The PDK used here is IHP SG13G2 with a modified .lib file: the timing, capacitance and power values were changed, while the .lef, .gds and wire RC files are unchanged. All results below are for the modified .lib, and differ from what the original PDK gives.

**src/rtl/mem_access_unit_pkg.sv**
```systemverilog
// Shared definitions for the data-memory access stage: funct3 codes, FSM encoding
// and the request legality / alignment helpers.
package mem_access_unit_pkg;

  localparam logic [2:0] LB  = 3'd0;
  localparam logic [2:0] LH  = 3'd1;
  localparam logic [2:0] LW  = 3'd2;
  localparam logic [2:0] LBU = 3'd4;
  localparam logic [2:0] LHU = 3'd5;
  localparam logic [2:0] SB  = 3'd0;
  localparam logic [2:0] SH  = 3'd1;
  localparam logic [2:0] SW  = 3'd2;

  typedef enum logic [1:0] {
    IDLE   = 2'd0,
    ACCESS = 2'd1,
    RESP   = 2'd2
  } state_t;

  // Store funct3 values alias the signed load codes, so one table covers both.
  function automatic logic is_misaligned(input logic [2:0] funct3, input logic [1:0] addr_lo);
    case (funct3)
      LH, LHU: return addr_lo[0];
      LW:      return addr_lo != 2'b00;
      default: return 1'b0;
    endcase
  endfunction

  function automatic logic is_legal(input logic we, input logic [2:0] funct3);
    if (we) return funct3 inside {SB, SH, SW};
    else    return funct3 inside {LB, LH, LW, LBU, LHU};
  endfunction

endpackage

```
**src/rtl/mem_access_unit_if.sv**
```systemverilog
// Request, data-memory and response signals of the access stage.
// slave is the access unit's view; master is the surrounding pipeline/memory.
interface mem_access_unit_if #(parameter int ADDR_W = 6);

  logic              req_valid;
  logic              req_ready;
  logic              req_we;
  logic [2:0]        req_funct3;
  logic [ADDR_W-1:0] req_addr;
  logic [31:0]       req_wdata;

  logic              mem_req;
  logic              mem_we;
  logic [3:0]        mem_be;
  logic [ADDR_W-3:0] mem_addr;
  logic [31:0]       mem_wdata;
  logic              mem_ack;
  logic [31:0]       mem_rdata;

  logic              rsp_valid;
  logic              rsp_is_load;
  logic [31:0]       rsp_mem_data;
  logic [ADDR_W-1:0] rsp_addr;
  logic [2:0]        rsp_funct3;
  logic              rsp_misalign;
  logic              rsp_bus_err;

  modport slave (
    input  req_valid, req_we, req_funct3, req_addr, req_wdata, mem_ack, mem_rdata,
    output req_ready, mem_req, mem_we, mem_be, mem_addr, mem_wdata,
           rsp_valid, rsp_is_load, rsp_mem_data, rsp_addr, rsp_funct3,
           rsp_misalign, rsp_bus_err
  );

  modport master (
    output req_valid, req_we, req_funct3, req_addr, req_wdata, mem_ack, mem_rdata,
    input  req_ready, mem_req, mem_we, mem_be, mem_addr, mem_wdata,
           rsp_valid, rsp_is_load, rsp_mem_data, rsp_addr, rsp_funct3,
           rsp_misalign, rsp_bus_err
  );

endinterface

```
**src/rtl/mem_access_unit_store_lane_align.sv**
```systemverilog
// Maps a low-aligned store operand onto the byte lanes of a 32-bit word.
// Lane data is replicated so any enabled lane already carries the right bytes.
module store_lane_align
  import mem_access_unit_pkg::*;
(
  input  logic [2:0]  funct3,
  input  logic [1:0]  addr_lo,
  input  logic [31:0] wdata,
  output logic [3:0]  be,
  output logic [31:0] lane_data
);

  always_comb begin
    be        = 4'b1111;
    lane_data = wdata;
    case (funct3)
      SB: begin
        be        = 4'b0001 << addr_lo;
        lane_data = {4{wdata[7:0]}};
      end
      SH: begin
        be        = addr_lo[1] ? 4'b1100 : 4'b0011;
        lane_data = {2{wdata[15:0]}};
      end
      default: begin
        be        = 4'b1111;
        lane_data = wdata;
      end
    endcase
  end

endmodule

```
**src/rtl/mem_access_unit.sv**
```systemverilog
// Data-memory access stage: validates one load/store at a time, drives the
// req/ack memory port with a timeout and returns a one-cycle response.
module mem_access_unit
  import mem_access_unit_pkg::*;
#(
  parameter int ADDR_W         = 6,
  parameter int TIMEOUT_CYCLES = 15
) (
  input  logic              clk,
  input  logic              rst_n,
  mem_access_unit_if.slave  bus
);

  localparam int CNT_W = $clog2(TIMEOUT_CYCLES + 1);

  state_t             state, state_next;
  logic [CNT_W-1:0]   wait_cnt;
  logic               req_bad;
  logic               timeout;
  logic [3:0]         st_be;
  logic [31:0]        st_data;

  logic               mem_we_q;
  logic [3:0]         mem_be_q;
  logic [ADDR_W-3:0]  mem_addr_q;
  logic [31:0]        mem_wdata_q;
  logic               rsp_is_load_q;
  logic [31:0]        rsp_mem_data_q;
  logic [ADDR_W-1:0]  rsp_addr_q;
  logic [2:0]         rsp_funct3_q;
  logic               rsp_misalign_q;
  logic               rsp_bus_err_q;

  store_lane_align u_align (
    .funct3    (bus.req_funct3),
    .addr_lo   (bus.req_addr[1:0]),
    .wdata     (bus.req_wdata),
    .be        (st_be),
    .lane_data (st_data)
  );

  assign req_bad = !is_legal(bus.req_we, bus.req_funct3) ||
                   is_misaligned(bus.req_funct3, bus.req_addr[1:0]);
  // A late ack in the final allowed cycle still completes normally.
  assign timeout = !bus.mem_ack && (wait_cnt == CNT_W'(TIMEOUT_CYCLES - 1));

  always_ff @(posedge clk or negedge rst_n) begin
    if (!rst_n) state <= IDLE;
    else        state <= state_next;
  end

  always_comb begin
    state_next = state;
    case (state)
      IDLE:    if (bus.req_valid) state_next = req_bad ? RESP : ACCESS;
      ACCESS:  if (bus.mem_ack || timeout) state_next = RESP;
      RESP:    state_next = IDLE;
      default: state_next = IDLE;
    endcase
  end

  always_comb begin
    bus.req_ready = (state == IDLE);
    bus.mem_req   = (state == ACCESS);
    bus.rsp_valid = (state == RESP);
  end

  always_ff @(posedge clk or negedge rst_n) begin
    if (!rst_n) begin
      wait_cnt       <= '0;
      mem_we_q       <= 1'b0;
      mem_be_q       <= '0;
      mem_addr_q     <= '0;
      mem_wdata_q    <= '0;
      rsp_is_load_q  <= 1'b0;
      rsp_mem_data_q <= '0;
      rsp_addr_q     <= '0;
      rsp_funct3_q   <= '0;
      rsp_misalign_q <= 1'b0;
      rsp_bus_err_q  <= 1'b0;
    end else begin
      case (state)
        IDLE: if (bus.req_valid) begin
          rsp_addr_q     <= bus.req_addr;
          rsp_funct3_q   <= bus.req_funct3;
          rsp_is_load_q  <= !bus.req_we;
          rsp_mem_data_q <= '0;
          rsp_bus_err_q  <= 1'b0;
          rsp_misalign_q <= req_bad;
          wait_cnt       <= '0;
          if (!req_bad) begin
            mem_we_q    <= bus.req_we;
            mem_addr_q  <= bus.req_addr[ADDR_W-1:2];
            mem_be_q    <= bus.req_we ? st_be : 4'b1111;
            mem_wdata_q <= bus.req_we ? st_data : 32'd0;
          end
        end
        ACCESS: begin
          if (bus.mem_ack) begin
            if (rsp_is_load_q) rsp_mem_data_q <= bus.mem_rdata;
            mem_we_q <= 1'b0;
            wait_cnt <= '0;
          end else if (timeout) begin
            rsp_bus_err_q  <= 1'b1;
            rsp_mem_data_q <= '0;
            mem_we_q       <= 1'b0;
            wait_cnt       <= '0;
          end else begin
            wait_cnt <= wait_cnt + CNT_W'(1);
          end
        end
        default: ;
      endcase
    end
  end

  assign bus.mem_we       = mem_we_q;
  assign bus.mem_be       = mem_be_q;
  assign bus.mem_addr     = mem_addr_q;
  assign bus.mem_wdata    = mem_wdata_q;
  assign bus.rsp_is_load  = rsp_is_load_q;
  assign bus.rsp_mem_data = rsp_mem_data_q;
  assign bus.rsp_addr     = rsp_addr_q;
  assign bus.rsp_funct3   = rsp_funct3_q;
  assign bus.rsp_misalign = rsp_misalign_q;
  assign bus.rsp_bus_err  = rsp_bus_err_q;

endmodule

```
**src/flat_wrapper.sv**
```systemverilog
// flat-port wrapper written by rule: the top's interface ports become plain ports
module mem_access_unit_flat import mem_access_unit_pkg::*;
#(
  parameter int ADDR_W         = 6,
  parameter int TIMEOUT_CYCLES = 15
)
  (clk, rst_n, bus_req_valid, bus_req_we, bus_req_funct3, bus_req_addr, bus_req_wdata, bus_mem_ack, bus_mem_rdata, bus_req_ready, bus_mem_req, bus_mem_we, bus_mem_be, bus_mem_addr, bus_mem_wdata, bus_rsp_valid, bus_rsp_is_load, bus_rsp_mem_data, bus_rsp_addr, bus_rsp_funct3, bus_rsp_misalign, bus_rsp_bus_err);
  mem_access_unit_if #(.ADDR_W(ADDR_W)) bus_i ();
  input  logic clk;
  input  logic rst_n;
  input wire logic [$bits(bus_i.req_valid)-1:0] bus_req_valid;
  input wire logic [$bits(bus_i.req_we)-1:0] bus_req_we;
  input wire logic [$bits(bus_i.req_funct3)-1:0] bus_req_funct3;
  input wire logic [$bits(bus_i.req_addr)-1:0] bus_req_addr;
  input wire logic [$bits(bus_i.req_wdata)-1:0] bus_req_wdata;
  input wire logic [$bits(bus_i.mem_ack)-1:0] bus_mem_ack;
  input wire logic [$bits(bus_i.mem_rdata)-1:0] bus_mem_rdata;
  output wire logic [$bits(bus_i.req_ready)-1:0] bus_req_ready;
  output wire logic [$bits(bus_i.mem_req)-1:0] bus_mem_req;
  output wire logic [$bits(bus_i.mem_we)-1:0] bus_mem_we;
  output wire logic [$bits(bus_i.mem_be)-1:0] bus_mem_be;
  output wire logic [$bits(bus_i.mem_addr)-1:0] bus_mem_addr;
  output wire logic [$bits(bus_i.mem_wdata)-1:0] bus_mem_wdata;
  output wire logic [$bits(bus_i.rsp_valid)-1:0] bus_rsp_valid;
  output wire logic [$bits(bus_i.rsp_is_load)-1:0] bus_rsp_is_load;
  output wire logic [$bits(bus_i.rsp_mem_data)-1:0] bus_rsp_mem_data;
  output wire logic [$bits(bus_i.rsp_addr)-1:0] bus_rsp_addr;
  output wire logic [$bits(bus_i.rsp_funct3)-1:0] bus_rsp_funct3;
  output wire logic [$bits(bus_i.rsp_misalign)-1:0] bus_rsp_misalign;
  output wire logic [$bits(bus_i.rsp_bus_err)-1:0] bus_rsp_bus_err;
  assign bus_i.req_valid = bus_req_valid;
  assign bus_i.req_we = bus_req_we;
  assign bus_i.req_funct3 = bus_req_funct3;
  assign bus_i.req_addr = bus_req_addr;
  assign bus_i.req_wdata = bus_req_wdata;
  assign bus_i.mem_ack = bus_mem_ack;
  assign bus_i.mem_rdata = bus_mem_rdata;
  assign bus_req_ready = bus_i.req_ready;
  assign bus_mem_req = bus_i.mem_req;
  assign bus_mem_we = bus_i.mem_we;
  assign bus_mem_be = bus_i.mem_be;
  assign bus_mem_addr = bus_i.mem_addr;
  assign bus_mem_wdata = bus_i.mem_wdata;
  assign bus_rsp_valid = bus_i.rsp_valid;
  assign bus_rsp_is_load = bus_i.rsp_is_load;
  assign bus_rsp_mem_data = bus_i.rsp_mem_data;
  assign bus_rsp_addr = bus_i.rsp_addr;
  assign bus_rsp_funct3 = bus_i.rsp_funct3;
  assign bus_rsp_misalign = bus_i.rsp_misalign;
  assign bus_rsp_bus_err = bus_i.rsp_bus_err;
  mem_access_unit #(.ADDR_W(ADDR_W), .TIMEOUT_CYCLES(TIMEOUT_CYCLES)) u_core (.clk(clk), .rst_n(rst_n), .bus(bus_i));
endmodule
```
**config.mk**
```make
export PLATFORM = ihp-sg13g2
export DESIGN_NAME = mem_access_unit_flat
export DESIGN_NICKNAME = d
export VERILOG_FILES = /design/src/rtl/mem_access_unit_pkg.sv /design/src/rtl/mem_access_unit_if.sv /design/src/rtl/mem_access_unit_store_lane_align.sv /design/src/rtl/mem_access_unit.sv /design/src/flat_wrapper.sv
export SDC_FILE = /design/constraint.sdc
export NUM_CORES = 1
export LEC_CHECK = 0
export BUFFER_PORTS_ARGS = -buffer_cell sg13g2_buf_2
export CAP_MARGIN = 25
export CELL_PAD_IN_SITES_DETAIL_PLACEMENT = 0
export CELL_PAD_IN_SITES_GLOBAL_PLACEMENT = 2
export CORE_UTILIZATION = 33
export CTS_CLUSTER_DIAMETER = 40
export DETAILED_ROUTE_END_ITERATION = 8
export HOLD_SLACK_MARGIN = 0.02
export LIB_FILES = /design/modified/sg13g2_stdcell_typ_1p20V_25C.lib
export PLACE_DENSITY = 0.82
export SYNTH_ARGS = -nofsm -noshare
export SYNTH_HDL_FRONTEND = slang
export SYNTH_SLANG_ARGS = --single-unit
```
**constraint.sdc**
```tcl
create_clock -name clk -period 1.3 [get_ports clk]
set_clock_uncertainty 0.1 [all_clocks]
set_input_delay 0.195 -clock clk [delete_from_list [all_inputs] [get_ports clk]]
set_output_delay 0.195 -clock clk [all_outputs]
set_load 0.01 [all_outputs]
```
**ihp-sg13g2_excerpts/config.mk**
```make
# From ihp-sg13g2/config.mk (excerpt)
# A value set with ?= is a default, which the design's own settings replace.
export DONT_USE_CELLS += \
sg13g2_lgcp_1 \
sg13g2_sighold \
sg13g2_slgcp_1 \
sg13g2_dfrbp_2
export CORE_MARGIN ?= 17.5
export PLACE_DENSITY ?= 0.65
export MIN_ROUTING_LAYER    ?= Metal2
export MAX_ROUTING_LAYER    ?= Metal5
```
**ihp-sg13g2_excerpts/tech.lef**
```lef
# From ihp-sg13g2/lef/sg13g2_tech.lef (excerpt)
LAYER Metal1
  TYPE ROUTING ;
  DIRECTION HORIZONTAL ;
  PITCH 0.42 ;
  WIDTH 0.16 ;
END Metal1
LAYER Metal2
  TYPE ROUTING ;
  DIRECTION VERTICAL ;
  PITCH 0.48 ;
  WIDTH 0.20 ;
END Metal2
LAYER Metal3
  TYPE ROUTING ;
  DIRECTION HORIZONTAL ;
  PITCH 0.42 ;
  WIDTH 0.20 ;
END Metal3
LAYER Metal4
  TYPE ROUTING ;
  DIRECTION VERTICAL ;
  PITCH 0.48 ;
  WIDTH 0.20 ;
END Metal4
LAYER Metal5
  TYPE ROUTING ;
  DIRECTION HORIZONTAL ;
  PITCH 0.42 ;
  WIDTH 0.20 ;
END Metal5
# From ihp-sg13g2/lef/sg13g2_stdcell.lef (excerpt)
SITE CoreSite
  CLASS CORE ;
  SIZE 0.48 BY 3.78 ;
END CoreSite
```
**ihp-sg13g2_excerpts/setRC.tcl**
```tcl
# From ihp-sg13g2/setRC.tcl (excerpt)
# Resistance in kohm and capacitance in pF, per um of wire. Final timing uses extracted values instead.
set_layer_rc -layer Metal2 -resistance 2.53519E-03 -capacitance 1.69121E-04
set_layer_rc -layer Metal3 -resistance 1.54329E-03 -capacitance 1.82832E-04
set_layer_rc -layer Metal4 -resistance 6.31424E-04 -capacitance 1.66454E-04
set_layer_rc -layer Metal5 -resistance 6.84051E-04 -capacitance 8.57431E-05
set_wire_rc -signal -resistance 2.07259E-03 -capacitance 1.73072E-04
set_wire_rc -clock -resistance 2.48603E-03 -capacitance 1.44812E-04
```
**ihp-sg13g2_excerpts/modified/cells.lib**
```liberty
/* Modified .lib (not the original IHP SG13G2 values) */
/* An excerpt, not the whole library; the values are the modified ones that the flow read. Cells:
   for some kinds of gate, the type with the most total area after synthesis (run 1). Some cells of
   the worst setup path after layout (run 1) are included. Delay tables are given for some arcs of
   that path, cut to the rows and columns near its slews and loads. Where several tables fit an
   arc's edges, the slowest sets its delay; tables that set no delay on this path are left out. The
   other tables are samples, cut to their first index points. Everything else is left out. */
/* /design/modified/sg13g2_stdcell_typ_1p20V_25C.lib (modified) */
library (sg13g2_stdcell_typ_1p20V_25C) {
  delay_model : table_lookup;
  capacitive_load_unit (1,pf);
  leakage_power_unit : "1pW";
  time_unit : "1ns";
  voltage_unit : "1V";
  nom_voltage : 1.2;
  power_lut_template (POWER_7x7ds1) {
    variable_1 : input_transition_time;
    variable_2 : total_output_net_capacitance;
  }
  lu_table_template (TIMING_DELAY_7x7ds1) {
    variable_1 : input_net_transition;
    variable_2 : total_output_net_capacitance;
  }
  power_lut_template (passive_POWER_7x1ds1) {
    variable_1 : input_transition_time;
  }
  cell (sg13g2_a21oi_1) {
    area : 9.072;
    cell_leakage_power : 137.372;
    pin (Y) {
      direction : "output";
      function : "!((A1*A2)+B1)";
      max_capacitance : 0.3;
      timing () {
        related_pin : "B1";
        timing_sense : negative_unate;
        timing_type : combinational;
        when : "(A1 * !A2)";
        cell_rise (TIMING_DELAY_7x7ds1) {
          index_1 ("0.0186, 0.0966, 0.174");
          index_2 ("0.001, 0.0234");
          values ( \
            "0.0407117, 0.163651", \
            "0.0657563, 0.196069", \
            "0.0810178, 0.226985" \
          );
        }
      }
    }
    pin (A1) {
      direction : "input";
      capacitance : 0.00304406;
    }
    pin (A2) {
      direction : "input";
      capacitance : 0.00307998;
    }
    pin (B1) {
      direction : "input";
      capacitance : 0.00290707;
    }
  }
  cell (sg13g2_and2_1) {
    area : 9.072;
    cell_leakage_power : 277.972;
    pin (X) {
      direction : "output";
      function : "(A*B)";
      max_capacitance : 0.3;
      timing () {
        related_pin : "A";
        timing_sense : positive_unate;
        timing_type : combinational;
        cell_rise (TIMING_DELAY_7x7ds1) {
          index_1 ("0.0186, 0.0966, 0.174");
          index_2 ("0.001, 0.0234, 0.039");
          values ( \
            "0.0563529, 0.11482, 0.151967", \
            "0.0837141, 0.143008, 0.180091", \
            "0.101669, 0.161666, 0.198941" \
          );
        }
      }
    }
    pin (A) {
      direction : "input";
      capacitance : 0.00355958;
    }
    pin (B) {
      direction : "input";
      capacitance : 0.00355057;
    }
  }
  cell (sg13g2_buf_1) {
    area : 7.2576;
    pin (X) {
      direction : "output";
      function : "A";
      max_capacitance : 0.3;
      timing () {
        related_pin : "A";
        timing_sense : positive_unate;
        timing_type : combinational;
        cell_rise (TIMING_DELAY_7x7ds1) {
          index_1 ("0.0186, 0.0966, 0.174");
          index_2 ("0.0234, 0.039");
          values ( \
            "0.0945583, 0.130291", \
            "0.122367, 0.158157", \
            "0.140039, 0.175761" \
          );
        }
      }
    }
    pin (A) {
      direction : "input";
      capacitance : 0.00301031;
    }
  }
  cell (sg13g2_buf_2) {
    area : 9.072;
    pin (X) {
      direction : "output";
      function : "A";
      max_capacitance : 0.6;
      timing () {
        related_pin : "A";
        timing_sense : positive_unate;
        timing_type : combinational;
        cell_rise (TIMING_DELAY_7x7ds1) {
          index_1 ("0.0186, 0.0966");
          index_2 ("0.001, 0.0468, 0.078");
          values ( \
            "0.045976, 0.103486, 0.139373", \
            "0.0766769, 0.135073, 0.170921" \
          );
        }
      }
    }
    pin (A) {
      direction : "input";
      capacitance : 0.00348362;
    }
  }
  cell (sg13g2_buf_8) {
    area : 23.5872;
    cell_leakage_power : 1309.18;
    pin (X) {
      direction : "output";
      function : "A";
      max_capacitance : 2.4;
    }
    pin (A) {
      direction : "input";
      capacitance : 0.0113925;
    }
  }
  cell (sg13g2_dfrbpq_1) {
    area : 48.9888;
    cell_leakage_power : 872.982;
    pin (Q) {
      direction : "output";
      function : "IQ";
      max_capacitance : 0.3;
      timing () {
        related_pin : "CLK";
        timing_sense : non_unate;
        timing_type : rising_edge;
        cell_rise (TIMING_DELAY_7x7ds1) {
          index_1 ("0.0186, 0.0966, 0.174");
          index_2 ("0.001, 0.0234, 0.039");
          values ( \
            "0.15006, 0.212694, 0.254277", \
            "0.186128, 0.249314, 0.291009", \
            "0.21077, 0.27384, 0.315524" \
          );
        }
      }
    }
    pin (CLK) {
      direction : "input";
      capacitance : 0.00376676;
      internal_power () {
        rise_power (passive_POWER_7x1ds1) {
          index_1 ("0.0186, 0.0966, 0.174");
          values ( \
            "0.0108259, 0.0104473, 0.0104732" \
          );
        }
      }
    }
    pin (D) {
      direction : "input";
      capacitance : 0.00193068;
    }
    pin (RESET_B) {
      direction : "input";
      capacitance : 0.00691786;
    }
    ff (IQ,IQN) {
      clear : "RESET_B'";
      clocked_on : "CLK";
      next_state : "D";
    }
  }
  cell (sg13g2_inv_1) {
    area : 5.4432;
    cell_leakage_power : 69.3035;
    pin (Y) {
      direction : "output";
      function : "!(A)";
      max_capacitance : 0.3;
      timing () {
        related_pin : "A";
        timing_sense : negative_unate;
        timing_type : combinational;
        cell_rise (TIMING_DELAY_7x7ds1) {
          index_1 ("0.0186, 0.0966, 0.174");
          index_2 ("0.001, 0.0234, 0.039");
          values ( \
            "0.0230325, 0.0950845, 0.143513", \
            "0.0446134, 0.142664, 0.193023", \
            "0.0553944, 0.180354, 0.236585" \
          );
        }
      }
    }
    pin (A) {
      direction : "input";
      capacitance : 0.00392841;
    }
  }
  cell (sg13g2_mux2_1) {
    area : 18.144;
    cell_leakage_power : 448.337;
    pin (X) {
      direction : "output";
      function : "(!S*A0)+(S*A1)";
      max_capacitance : 0.3;
      timing () {
        related_pin : "A0";
        timing_sense : positive_unate;
        timing_type : combinational;
        cell_rise (TIMING_DELAY_7x7ds1) {
          index_1 ("0.0186, 0.0966");
          index_2 ("0.001, 0.0234");
          values ( \
            "0.0762072, 0.144328", \
            "0.110464, 0.178905" \
          );
        }
      }
      internal_power () {
        related_pin : "S";
        rise_power (POWER_7x7ds1) {
          index_1 ("0.0186, 0.0966");
          index_2 ("0.001, 0.0234, 0.039");
          values ( \
            "0.00853216, 0.00888993, 0.00891578", \
            "0.0084463, 0.00878593, 0.00884082" \
          );
        }
      }
    }
    pin (A0) {
      direction : "input";
      capacitance : 0.00305861;
    }
    pin (A1) {
      direction : "input";
      capacitance : 0.00317307;
    }
    pin (S) {
      direction : "input";
      capacitance : 0.00555534;
    }
  }
  cell (sg13g2_nand2_1) {
    area : 7.2576;
    cell_leakage_power : 98.3072;
    pin (Y) {
      direction : "output";
      function : "!(A*B)";
      max_capacitance : 0.3;
      timing () {
        related_pin : "A";
        timing_sense : negative_unate;
        timing_type : combinational;
        cell_rise (TIMING_DELAY_7x7ds1) {
          index_1 ("0.0186, 0.0966");
          index_2 ("0.001, 0.0234, 0.039");
          values ( \
            "0.0313508, 0.119867, 0.179532", \
            "0.0603137, 0.178728, 0.240522" \
          );
        }
      }
    }
    pin (A) {
      direction : "input";
      capacitance : 0.00386715;
    }
    pin (B) {
      direction : "input";
      capacitance : 0.00399068;
    }
  }
  cell (sg13g2_nor2_1) {
    area : 7.2576;
    pin (Y) {
      direction : "output";
      function : "!(A+B)";
      max_capacitance : 0.3;
      timing () {
        related_pin : "A";
        timing_sense : negative_unate;
        timing_type : combinational;
        cell_fall (TIMING_DELAY_7x7ds1) {
          index_1 ("0.0186, 0.0966");
          index_2 ("0.001, 0.0234");
          values ( \
            "0.0291705, 0.088925", \
            "0.0596666, 0.142967" \
          );
        }
      }
    }
    pin (A) {
      direction : "input";
      capacitance : 0.00328393;
    }
    pin (B) {
      direction : "input";
      capacitance : 0.00315258;
    }
  }
  cell (sg13g2_nor3_1) {
    area : 9.072;
    cell_leakage_power : 116.003;
    pin (Y) {
      direction : "output";
      function : "!(A+B+C)";
      max_capacitance : 0.3;
    }
    pin (A) {
      direction : "input";
      capacitance : 0.00325186;
    }
    pin (B) {
      direction : "input";
      capacitance : 0.00326404;
    }
    pin (C) {
      direction : "input";
      capacitance : 0.00313066;
    }
  }
  cell (sg13g2_o21ai_1) {
    area : 9.072;
    cell_leakage_power : 157.034;
    pin (Y) {
      direction : "output";
      function : "!((A1+A2)*B1)";
      max_capacitance : 0.3;
      timing () {
        related_pin : "A2";
        timing_sense : negative_unate;
        timing_type : combinational;
        cell_fall (TIMING_DELAY_7x7ds1) {
          index_1 ("0.0186, 0.0966");
          index_2 ("0.001, 0.0234, 0.039");
          values ( \
            "0.0424682, 0.144367, 0.213689", \
            "0.0675708, 0.18224, 0.252458" \
          );
        }
      }
      internal_power () {
        related_pin : "B1";
        rise_power (POWER_7x7ds1) {
          index_1 ("0.0186, 0.0966");
          index_2 ("0.001, 0.0234");
          values ( \
            "0.00186423, 0.00242956", \
            "0.00169541, 0.00216974" \
          );
        }
      }
    }
    pin (A1) {
      direction : "input";
      capacitance : 0.00350641;
    }
    pin (A2) {
      direction : "input";
      capacitance : 0.00347422;
    }
    pin (B1) {
      direction : "input";
      capacitance : 0.00333802;
    }
  }
  cell (sg13g2_or2_1) {
    area : 9.072;
    pin (X) {
      direction : "output";
      function : "(A+B)";
      max_capacitance : 0.3;
      timing () {
        related_pin : "B";
        timing_sense : positive_unate;
        timing_type : combinational;
        cell_fall (TIMING_DELAY_7x7ds1) {
          index_1 ("0.0186, 0.0966, 0.174");
          index_2 ("0.001, 0.0234, 0.039");
          values ( \
            "0.089457, 0.156827, 0.194117", \
            "0.122696, 0.190966, 0.228594", \
            "0.146271, 0.216116, 0.253987" \
          );
        }
      }
    }
    pin (A) {
      direction : "input";
      capacitance : 0.00362906;
    }
    pin (B) {
      direction : "input";
      capacitance : 0.00337677;
    }
  }
  cell (sg13g2_or3_1) {
    area : 12.7008;
    cell_leakage_power : 223.119;
    pin (X) {
      direction : "output";
      function : "(A+B+C)";
      max_capacitance : 0.3;
    }
    pin (A) {
      direction : "input";
      capacitance : 0.00381352;
    }
    pin (B) {
      direction : "input";
      capacitance : 0.00371562;
    }
    pin (C) {
      direction : "input";
      capacitance : 0.00353253;
    }
  }
  cell (sg13g2_xnor2_1) {
    area : 14.5152;
    cell_leakage_power : 241.511;
    pin (Y) {
      direction : "output";
      function : "!(A^B)";
      max_capacitance : 0.3;
      timing () {
        related_pin : "A";
        timing_sense : non_unate;
        timing_type : combinational;
        cell_rise (TIMING_DELAY_7x7ds1) {
          index_1 ("0.0186, 0.0966");
          index_2 ("0.001, 0.0234, 0.039");
          values ( \
            "0.0587478, 0.201328, 0.298455", \
            "0.0884928, 0.23607, 0.333589" \
          );
        }
      }
    }
    pin (A) {
      direction : "input";
      capacitance : 0.00742076;
    }
    pin (B) {
      direction : "input";
      capacitance : 0.00671657;
    }
  }
}
```
Results with the modified .lib:
# Cells and area after synthesis (run 1), for the excerpt's cell types
[synth_cells_by_type]
columns = ["cell_type", "count", "area_um2"]
rows = [
  ["dfrbpq_1", 91, 4458.0],
  ["mux2_1", 57, 1034.2],
  ["o21ai_1", 49, 444.5],
  ["nand2_1", 55, 399.2],
  ["inv_1", 38, 206.8],
  ["a21oi_1", 21, 190.5],
  ["nor3_1", 17, 154.2],
  ["nor2_1", 14, 101.6],
  ["and2_1", 11, 99.8],
  ["buf_8", 4, 94.3],
  ["buf_1", 10, 72.6],
  ["buf_2", 6, 54.4],
  ["xnor2_1", 3, 43.5],
  ["or3_1", 1, 12.7],
  ["or2_1", 1, 9.1],
  ["types not in the excerpt (9)", 28, 303.0],
  ["all cells", 406, 7678.5],
]

# Cell delays on the worst setup path of the routed design (run 1)
# With extracted wires. A load is pins plus wire; the timer also models wire resistance, so a delay can differ from the table's value at that load.
[layout_launch]
path_type = "reg-to-reg"
launch_clock_arrival_ns = 0.2677
[layout_path_arcs]
columns = ["cell_type", "pins", "edges", "input_wire_delay_ns", "in_slew_ns", "load_pF", "cell_delay_ns", "t_out_ns"]
rows = [
  ["dfrbpq_1", "CLK->Q", "rise->rise", 0.0000, 0.0241, 0.0201, 0.2060, 0.4737],
  ["buf_1", "A->X", "rise->rise", 0.0000, 0.0853, 0.0260, 0.1241, 0.5978],
  ["nor2_1", "A->Y", "rise->fall", 0.0004, 0.0920, 0.0078, 0.0828, 0.6810],
  ["or2_1", "B->X", "fall->fall", 0.0000, 0.0541, 0.0181, 0.1562, 0.8372],
  ["a21oi_1", "B1->Y", "fall->rise", 0.0002, 0.0753, 0.0047, 0.0800, 0.9174],
  ["buf_2", "A->X", "rise->rise", 0.0000, 0.0666, 0.0478, 0.1235, 1.0410],
  ["buf_2", "A->X", "rise->rise", 0.0009, 0.0856, 0.0401, 0.1218, 1.1636],
  ["o21ai_1", "A2->Y", "rise->fall", 0.0004, 0.0747, 0.0082, 0.0962, 1.2603],
]
[layout_capture]
arrival_ns = 1.2604
required_ns = 1.3470
slack_ns = 0.0866

Results with the modified .lib:
==> results of run 1 <==
==> logic make-up (layout without fill, tap and decap cells) <==
logic type,Yosys count,in the layout
simple gates,123,123
compound gates,72,72
xor+xnor,3,3
mux,57,57
flops,91,91
buf+inv,60,325
==> layout by cell type (no fill, tap or decap) <==
cell type | netlist | layout
sg13g2_a221oi_1 | 2 | 2
sg13g2_or2_1 | 1 | 1
sg13g2_o21ai_1 | 49 | 49
sg13g2_nor4_1 | 2 | 2
sg13g2_nand2_1 | 55 | 55
sg13g2_dfrbpq_1 | 91 | 91
sg13g2_buf_8 | 4 | 4
sg13g2_and2_1 | 11 | 11
sg13g2_mux2_1 | 57 | 57
sg13g2_nor2_2 | 4 | 4
sg13g2_inv_1 | 38 | 43
sg13g2_buf_1 | 10 | 46
sg13g2_or3_1 | 1 | 1
sg13g2_nor3_2 | 1 | 1
sg13g2_nand2_2 | 1 | 1
sg13g2_buf_2 | 6 | 176
sg13g2_buf_4 | 2 | 4
sg13g2_xnor2_1 | 3 | 3
sg13g2_nor2b_1 | 3 | 3
sg13g2_nand2b_1 | 11 | 11
sg13g2_nor3_1 | 17 | 17
sg13g2_a21oi_1 | 21 | 21
sg13g2_dlygate4sd3_1 | 0 | 36
sg13g2_nor2_1 | 14 | 14
sg13g2_buf_16 | 0 | 16
sg13g2_nand3b_1 | 2 | 2
==> worst paths after layout <==
check / start / to / slack, ns
setup / recovery: u_core.state[0] / u_core.bus.rsp_mem_data[13] / 0.09
hold / removal: bus_req_addr[0] / u_core.bus.rsp_addr[0] / 0.04
setup reg to reg: u_core.state[0] / u_core.bus.rsp_mem_data[13] / 0.09
hold reg to reg: u_core.bus.rsp_addr[1] / u_core.bus.rsp_addr[1] / 0.21
max in group asynchronous: rst_n / u_core.bus.rsp_funct3[2] / 0.64
min in group asynchronous: rst_n / u_core.bus.rsp_mem_data[0] / 0.12
==> critical path, delay by kind of cell, from the launching register on <==
family / cells / cell delay, ns
buffers and inverters: 3 / 0.36
AND/OR/NAND/NOR: 2 / 0.24
flip-flops: 1 / 0.21
AO/OA/AOI/OAI: 2 / 0.18
==> area by class of cell <==
cell class	instances	area (um^2)	area share, %
Multi-Input combinational cell	255	2760	25.5
Clock buffer	17	749	6.91
Inverter	38	207	1.91
Sequential cell	91	4460	41.1
Clock inverter	5	27.2	0.251
Timing Repair Buffer	265	2650	24.4
==> report_power, final <==
group          total (mW)  switching (mW)  internal [mW]
Clock                3.14            1.06           2.08
Combinational        1.47           0.678          0.789
Sequential           4.66           0.232           4.43
Total                9.27            1.97           7.29
==> registers in the layout, summed over array words and instances, names as in the netlist <==
name	count
u_core.bus.mem_addr	4
u_core.bus.mem_be	4
u_core.bus.mem_wdata	32
u_core.bus.mem_we	1
u_core.bus.rsp_addr	6
u_core.bus.rsp_bus_err	1
u_core.bus.rsp_funct3	3
u_core.bus.rsp_is_load	1
u_core.bus.rsp_mem_data	32
u_core.bus.rsp_misalign	1
u_core.state	2
u_core.wait_cnt	4
==> repair_timing <==
| action | 4_1_cts | 5_1_grt |
|---|---|---|
| endpoints found under the setup margin | 0 | 41 |
| endpoints found under the hold margin | 39 | 0 |
| resized for setup | 0 | 3 |
| setup buffers | 0 | 2 |
| hold buffers | 36 | 0 |
==> layer usage <==
| layer | up-vias | routed length, um |
|---|---|---|
| Metal1 | 1946 | - |
| Metal2 | 1664 | 8670 |
| Metal3 | 36 | 9840 |
| Metal4 | 0 | 226 |
| Metal5 | - | 0 |
==> impl_summary.md, run 1 <==
Placed design
The count of input and output buffers is 165. The placed wire-length estimate is 15.0 mm. The worst setup slack after placement is 0.0135 ns. The placement-stage cell area is 9460 um^2. Routability-driven placement finished with a final weighted congestion of 0.584. In this run, placement finished with an instance count of 611.

Die
The die extent in y is 188 um. The die width is 188 um. Once the floorplan was initialized, standard cells occupied 34.2% of the core. 166 I/O pins were placed. The floorplan step defined a core boundary enclosing 22,400 um^2. The number of tap instances is 0. The floorplan die area is 35,200 um^2.

The site row count is 39.

Synth
After synthesis, the cell types taking the most area are sg13g2_dfrbpq_1 (58%), sg13g2_mux2_1 (13%), sg13g2_o21ai_1 (5.8%). The number of instances in the synthesized netlist is 406. The largest family of logic cells by synthesized area is multiplexers.

The cell type contributing the most total cell area after synthesis is sg13g2_dfrbpq_1. The yosys synthesis warning count is 1. Of the total synthesized cell area, the portion taken by AND, OR, NAND and NOR gates is 13.3%. The synthesized area divided by synthesized cell count is 18.9 um^2. The most used flip-flop cell after synthesis is sg13g2_dfrbpq_1.

Ranked by instance count, the synthesized netlist is headed by sg13g2_dfrbpq_1 (91), sg13g2_mux2_1 (57), sg13g2_nand2_1 (55), sg13g2_o21ai_1 (49), sg13g2_inv_1 (38). The part of the Yosys area used for sequential elements is 58.1%. After synthesis, the netlist uses 24 different library cells.

The portion of synthesized area spent on multiplexers is 13.5%. Synthesis produced a netlist with a net count of 484. In this run, synthesis produced a sequential element count of 91.

After synthesis, the largest area contributor takes up 58.1% of total cell area. The post-synthesis share of cell area spent on xor and xnor gates is 0.567%. The mapped netlist covers 7680 um^2. The compound-gate portion of the synthesized area is 8.65%. The leading cell type by number of instances after synthesis is sg13g2_dfrbpq_1.

STA
The slew at the pin with the worst max-slew slack is 0.244 ns. On the final layout, the worst hold slack is 0.0352 ns. The final critical-path required period is 1.21 ns. The final hold violation count is 0. The number of max-fanout violations in the final report is 1. Setup repair after global routing left no endpoint under its margin. The max-slew headroom at the worst pin is 90.3%.

The period utilization is 93.3%. The achievable frequency is 824 MHz. Summed over all failing endpoints, the final setup total negative slack is 0 ns. The slack of the critical path is 0.0866 ns. The final setup violation count is 0.

The final count of pins violating max slew was 0.

Hold path
Along the worst hold path, the cell count comes to 2. The tightest min-delay check is of the in2reg type.

Finish
The final standard cell count with taps included and fillers excluded is 671. The number of inserted filler cells in the final layout is 1,313. Measured on the finished design, the core utilization comes to 48.4%. 0 antenna diodes ended up in the layout. The number of nets in the final layout is 746.

After routing the design area is 10,900 um^2. In the final layout, the share of cells above drive strength 1 is 30.7%. The area overhead of the layout relative to synthesis is 41.3%.

CTS
The number of buffers on the longest clock path is 2. The CTS sink count is 91. Clock latency on the worst-skew pair, taken at its later pin, is 0.27 ns. The TritonCTS clock tree is built.

The number of levels in the clock H-tree is 4. After clock tree synthesis, the clock-pin slew on the worst setup and hold paths is 0.02 ns. The TritonCTS buffer count is 17. The CTS root buffer is sg13g2_buf_8.

Global route
The busiest layer in global routing is Metal2. The first global-routing pass estimated 28.3 mm of wire. Entering global routing, the biggest net connects 17 pins.

The global router's overall resource usage is 7.11%. The initial antenna violation count is 0. The overflow left after global routing is 0.

The via count of the first global-routing pass is 4,057. The Metal3 track demand over resource is 12.9%. The Metal4 demand-to-capacity share in global routing is 0%. The global routing usage on Metal2 is 15.8%.

Pwr
The worst ir drop on vdd is 0.00634 V. The design draws 9.27 mW. The power density over the cells is 854 nW/um^2.

Summed over all cells, the static leakage comes to 1350 nW.

Critical path
In this design, the stage delay of the slowest critical-path cell is 0.21 ns. Data on the critical path is required at its endpoint by 1.35 ns. Walking the worst path, the cells encountered are buf_1 > nor2_1 > or2_1 > a21oi_1 > buf_2 > buf_2 > o21ai_1. For this design, the slowest cell found on the critical path is sg13g2_dfrbpq_1.

At the worst endpoint, the arrival time is 1.26 ns. Counting stages on the worst path, the most repeated cell is sg13g2_buf_2. The critical path endpoint category is a register. In this run the worst path has a maximum fanout of 8.

STA classifies the critical path startpoint as a register. The count of cells along the worst register-to-register path is 7. The critical path in this run is classified as reg2reg.

Drt
The count of TritonRoute iterations in the first routing pass is 5. The count of antenna-violating nets left after detailed routing is 0. For this run, design rule violations remaining after detail routing come to 0. The routed layout has 3,646 vias. Dividing the detail-routed wire length by the instance count gives 27.9 um. The sum of routed wire length over all layers is 18.7 mm.

After the first detailed-routing iteration, the DRC count stood at 169. The routed via count divided by cell count is 5.43.

Run
The max-cap violation count is 0.

Status
The flow ran to the end, but the final reports show violations. The checks that failed: max-fanout violations.
Power figures use the tool's default switching activity.
==> run 2: changes to the inputs <==
REMOVE_ABC_BUFFERS = 1   (was not set)
Results with the modified .lib:
==> run 2 against run 1 <==
The flow still finishes with violations (max-fanout violations). Largest cell class unchanged. Critical path depth decreased by 1. Critical path type unchanged. Highest routed layer unchanged. Clock power about the same. Utilization increased by 0.28 points. Final cell count decreased by 0.45%.
==> impl_summary.md, run 2 (synthesis gave the netlist of run 1 again) <==
Status
The run finished, with violations left. The final reports fail on max-fanout violations.

CTS
The number of buffers on the longest clock path was 2 (unchanged). The CTS root buffer is sg13g2_buf_8. The TritonCTS clock tree is built. The TritonCTS buffer count is 17 (unchanged).

The CTS sink count is 91 (unchanged). The number of levels in the clock H-tree is 4 (unchanged). The CTS clock-pin slew for the worst setup and hold paths is 0.02 ns (about the same).

The clock latency on the worst-skew pair is 0.27 ns (about the same).

Drt
The count of antenna-violating nets left after detailed routing came to 0 (unchanged). The detailed-route via count was 3,732 (+2.4%). The count of TritonRoute iterations in the first routing pass is 4 (-1). The detailed-route DRC error count is 0 (unchanged). The average detailed-routed wire length per instance was 29.1 um (+4.2%). The violation count after the first detailed-route iteration is 234 (+38%). The sum of routed wire length over all layers is 19.4 mm (+3.8%).

The routed via count divided by cell count was 5.59 (+2.8%).

STA
The slew at the pin with the worst max-slew slack is 0.239 ns (-0.00532 ns). The final hold violation count came to 0 (unchanged). The achievable frequency is 845 MHz (+2.5%). The final critical-path required period came to 1.18 ns (-0.0300 ns). The setup TNS is 0 ns (unchanged). The final count of pins violating max slew is 0 (unchanged). The max-slew headroom at the worst pin is 90.5% (+0.21 points).

Setup repair after global routing left no endpoint under its margin. The period utilization came to 91.0% (-2.3 points). The number of max-fanout violations in the final report was 1 (unchanged).

The final setup violation count is 0 (unchanged).

Global route
The global router's overall resource usage came to 7.41% (+0.30 points). The overflow left after global routing is 0 (unchanged). The pin count of the biggest net entering global routing is 17 (unchanged). The via count of the first global-routing pass is 4,219 (+4.0%). The initial antenna violation count was 0 (unchanged). The global-route wire length before repair is 29.7 mm (+5.0%).

Finish
Relative to the synthesized area, the layout overhead comes to 42.1%. The library cell used most frequently in the layout, excluding fill and tap cells, is sg13g2_buf_2. The final antenna diode count is 0 (unchanged). The post-layout instance area is 10,900 um^2 (+0.57%). The number of nets in the final layout is 743 (-0.40%). In the layout the commonest cells are sg13g2_buf_2 (178), sg13g2_dfrbpq_1 (91), sg13g2_mux2_1 (57). The share of post-route cells with drive strength above 1 is 32.0% (+1.3 points).

Die
The area of the core region is 22,400 um^2 (unchanged). The number of tap instances is 0 (unchanged). The number of top-level pins is 166 (unchanged). The die extent in y is 188 um (unchanged). The initial cell density of the core is 34.2% (unchanged). The site row count came to 39 (unchanged). The die width is 188 um (unchanged). The floorplan die area came to 35,200 um^2 (unchanged).

Critical path
The largest individual stage delay along the critical path comes from the cell sg13g2_dfrbpq_1. In this design, the largest share of critical-path delay is due to simple AND/OR/NAND/NOR gates. The number of cells on the critical path was 6 (-1).

The arrival time of data at the critical path endpoint is 1.24 ns (-0.02 ns). The register-to-register path setup slack came to 0.12 ns (+0.03 ns). Walking the worst path, the cells encountered are nor2_2 > nand2_2 > nor2_2 > buf_8 > buf_2 > mux2_1. The type of the setup path with the least slack is reg2reg. The kind of start point of the critical path is a register. STA classifies the critical path endpoint as a register. In this design, the critical path's most frequently occurring cell is sg13g2_nor2_2. The sum of buffers and inverters on the critical path came to 2 (-1).

The endpoint identified for the worst register-to-register timing path is u_core.bus.mem_wdata[26]. In this run the critical register-to-register path is launched from u_core.state[1]. The critical path required time is 1.35 ns (about the same).

The top fanout value on the critical path is 8 (unchanged). The count of cells along the worst register-to-register path was 6 (-1). The maximum cell stage delay along the critical path is 0.19 ns (-0.02 ns).

Run
The max-cap violation count is 0 (unchanged).

Placed design
The count of input and output buffers is 165 (unchanged). The last weighted congestion value of the routability-driven placer is 0.580 (-0.77%). The placed wire-length estimate is 15.5 mm (+2.7%). The placement-stage cell area is 9540 um^2 (+0.84%).

Pwr
The worst ir drop on vdd came to 0.00787 V (+24%). The leakage power figure came to 1350 nW (-0.11%). The power density over the cells is 854 nW/um^2 (about the same).

Hold path
The instance count along the most critical hold path is 3 (+1). The worst min-delay path endpoint is u_core.bus.rsp_mem_data[19]. The classification of the worst-slack hold path is in2reg. The worst hold path begins at bus_mem_rdata[19].
## run 2: cell count changes in the layout (fill, tap and decap cells not counted), sizes merged
cell / change
buf: -2
dlygate4sd3: -1
## run 2: routing by layer
| metal | share of wire (%) | GRT usage (%) | vias to the layer above | routed length (um) |
|---|---|---|---|---|
| Metal1 | - | - | 1943 | - |
| Metal2 | 46 | 16.1 | 1753 | 9000 |
| Metal3 | 53 | 13.7 | 36 | 10300 |
| Metal4 | 0.74 | 0 | 0 | 144 |
| Metal5 | 0 | 0 | - | 0 |
## run 2: how the worst max path moves through the flow
stage	from	endpoint	slack [ns]
after global routing	u_core.state[1]	u_core.bus.mem_wdata[1]	0.007
after CTS	u_core.wait_cnt[3]	u_core.bus.rsp_mem_data[7]	0.05
after global placement	bus_req_funct3[2]	u_core.bus.mem_wdata[12]	0.08
after detailed placement	bus_req_funct3[2]	u_core.bus.mem_wdata[22]	0.05
final	u_core.state[1]	u_core.bus.mem_wdata[26]	0.12
after floorplan	u_core.state[0]	u_core.bus.mem_addr[0]	-0.89
## run 2: layout make-up
type	instances	area, um^2
fill	1299	11500
clock inverter	5	27.2
timing repair buffer	262	2700
inverter	38	207
sequential	91	4460
clock buffer	17	749
multi-input combinational	255	2780
## run 2: through the flow
| step | util (%) | hold WS, ns | setup WS [ns] | total power [mW] | instances |
|---|---|---|---|---|---|
| 6_report | 48.7 | 0.0334 | 0.117 | 9.33 | 668 |
| 5_1_grt | 48.7 | 0.0282 | 0.00746 | 9.64 | 668 |
| 4_1_cts | 48.6 | 0.0203 | 0.0539 | 9.40 | 667 |
| 3_5_place_dp | 42.5 | 0.201 | 0.0474 | 6.15 | 610 |
| 3_3_place_gp | 42.5 | 0.197 | 0.0815 | 6.14 | 610 |
| 2_1_floorplan | - | 0.183 | -0.886 | 5.21 | 384 |
## run 2: where the power goes
group	switching [mW]	total, mW	internal, mW
clock network	1.07	3.15	2.08
logic	0.690	1.51	0.816
registers	0.238	4.66	4.43
total	2.00	9.33	7.32
## run 2: repair_timing
item                                    in CTS  in global routing
setup buffers                                0                  1
endpoints found under the setup margin       0                 12
hold buffers                                35                  0
gates resized for setup                      0                  4
endpoints found under the hold margin       39                  0
## run 2: worst register-to-register path, stage delays in order (launching register included)
cell and delay (ns):
sg13g2_dfrbpq_1 0.19, sg13g2_nor2_2 0.12, sg13g2_nand2_2 0.14, sg13g2_nor2_2 0.16, sg13g2_buf_8 0.11, sg13g2_buf_2 0.09, sg13g2_mux2_1 0.16
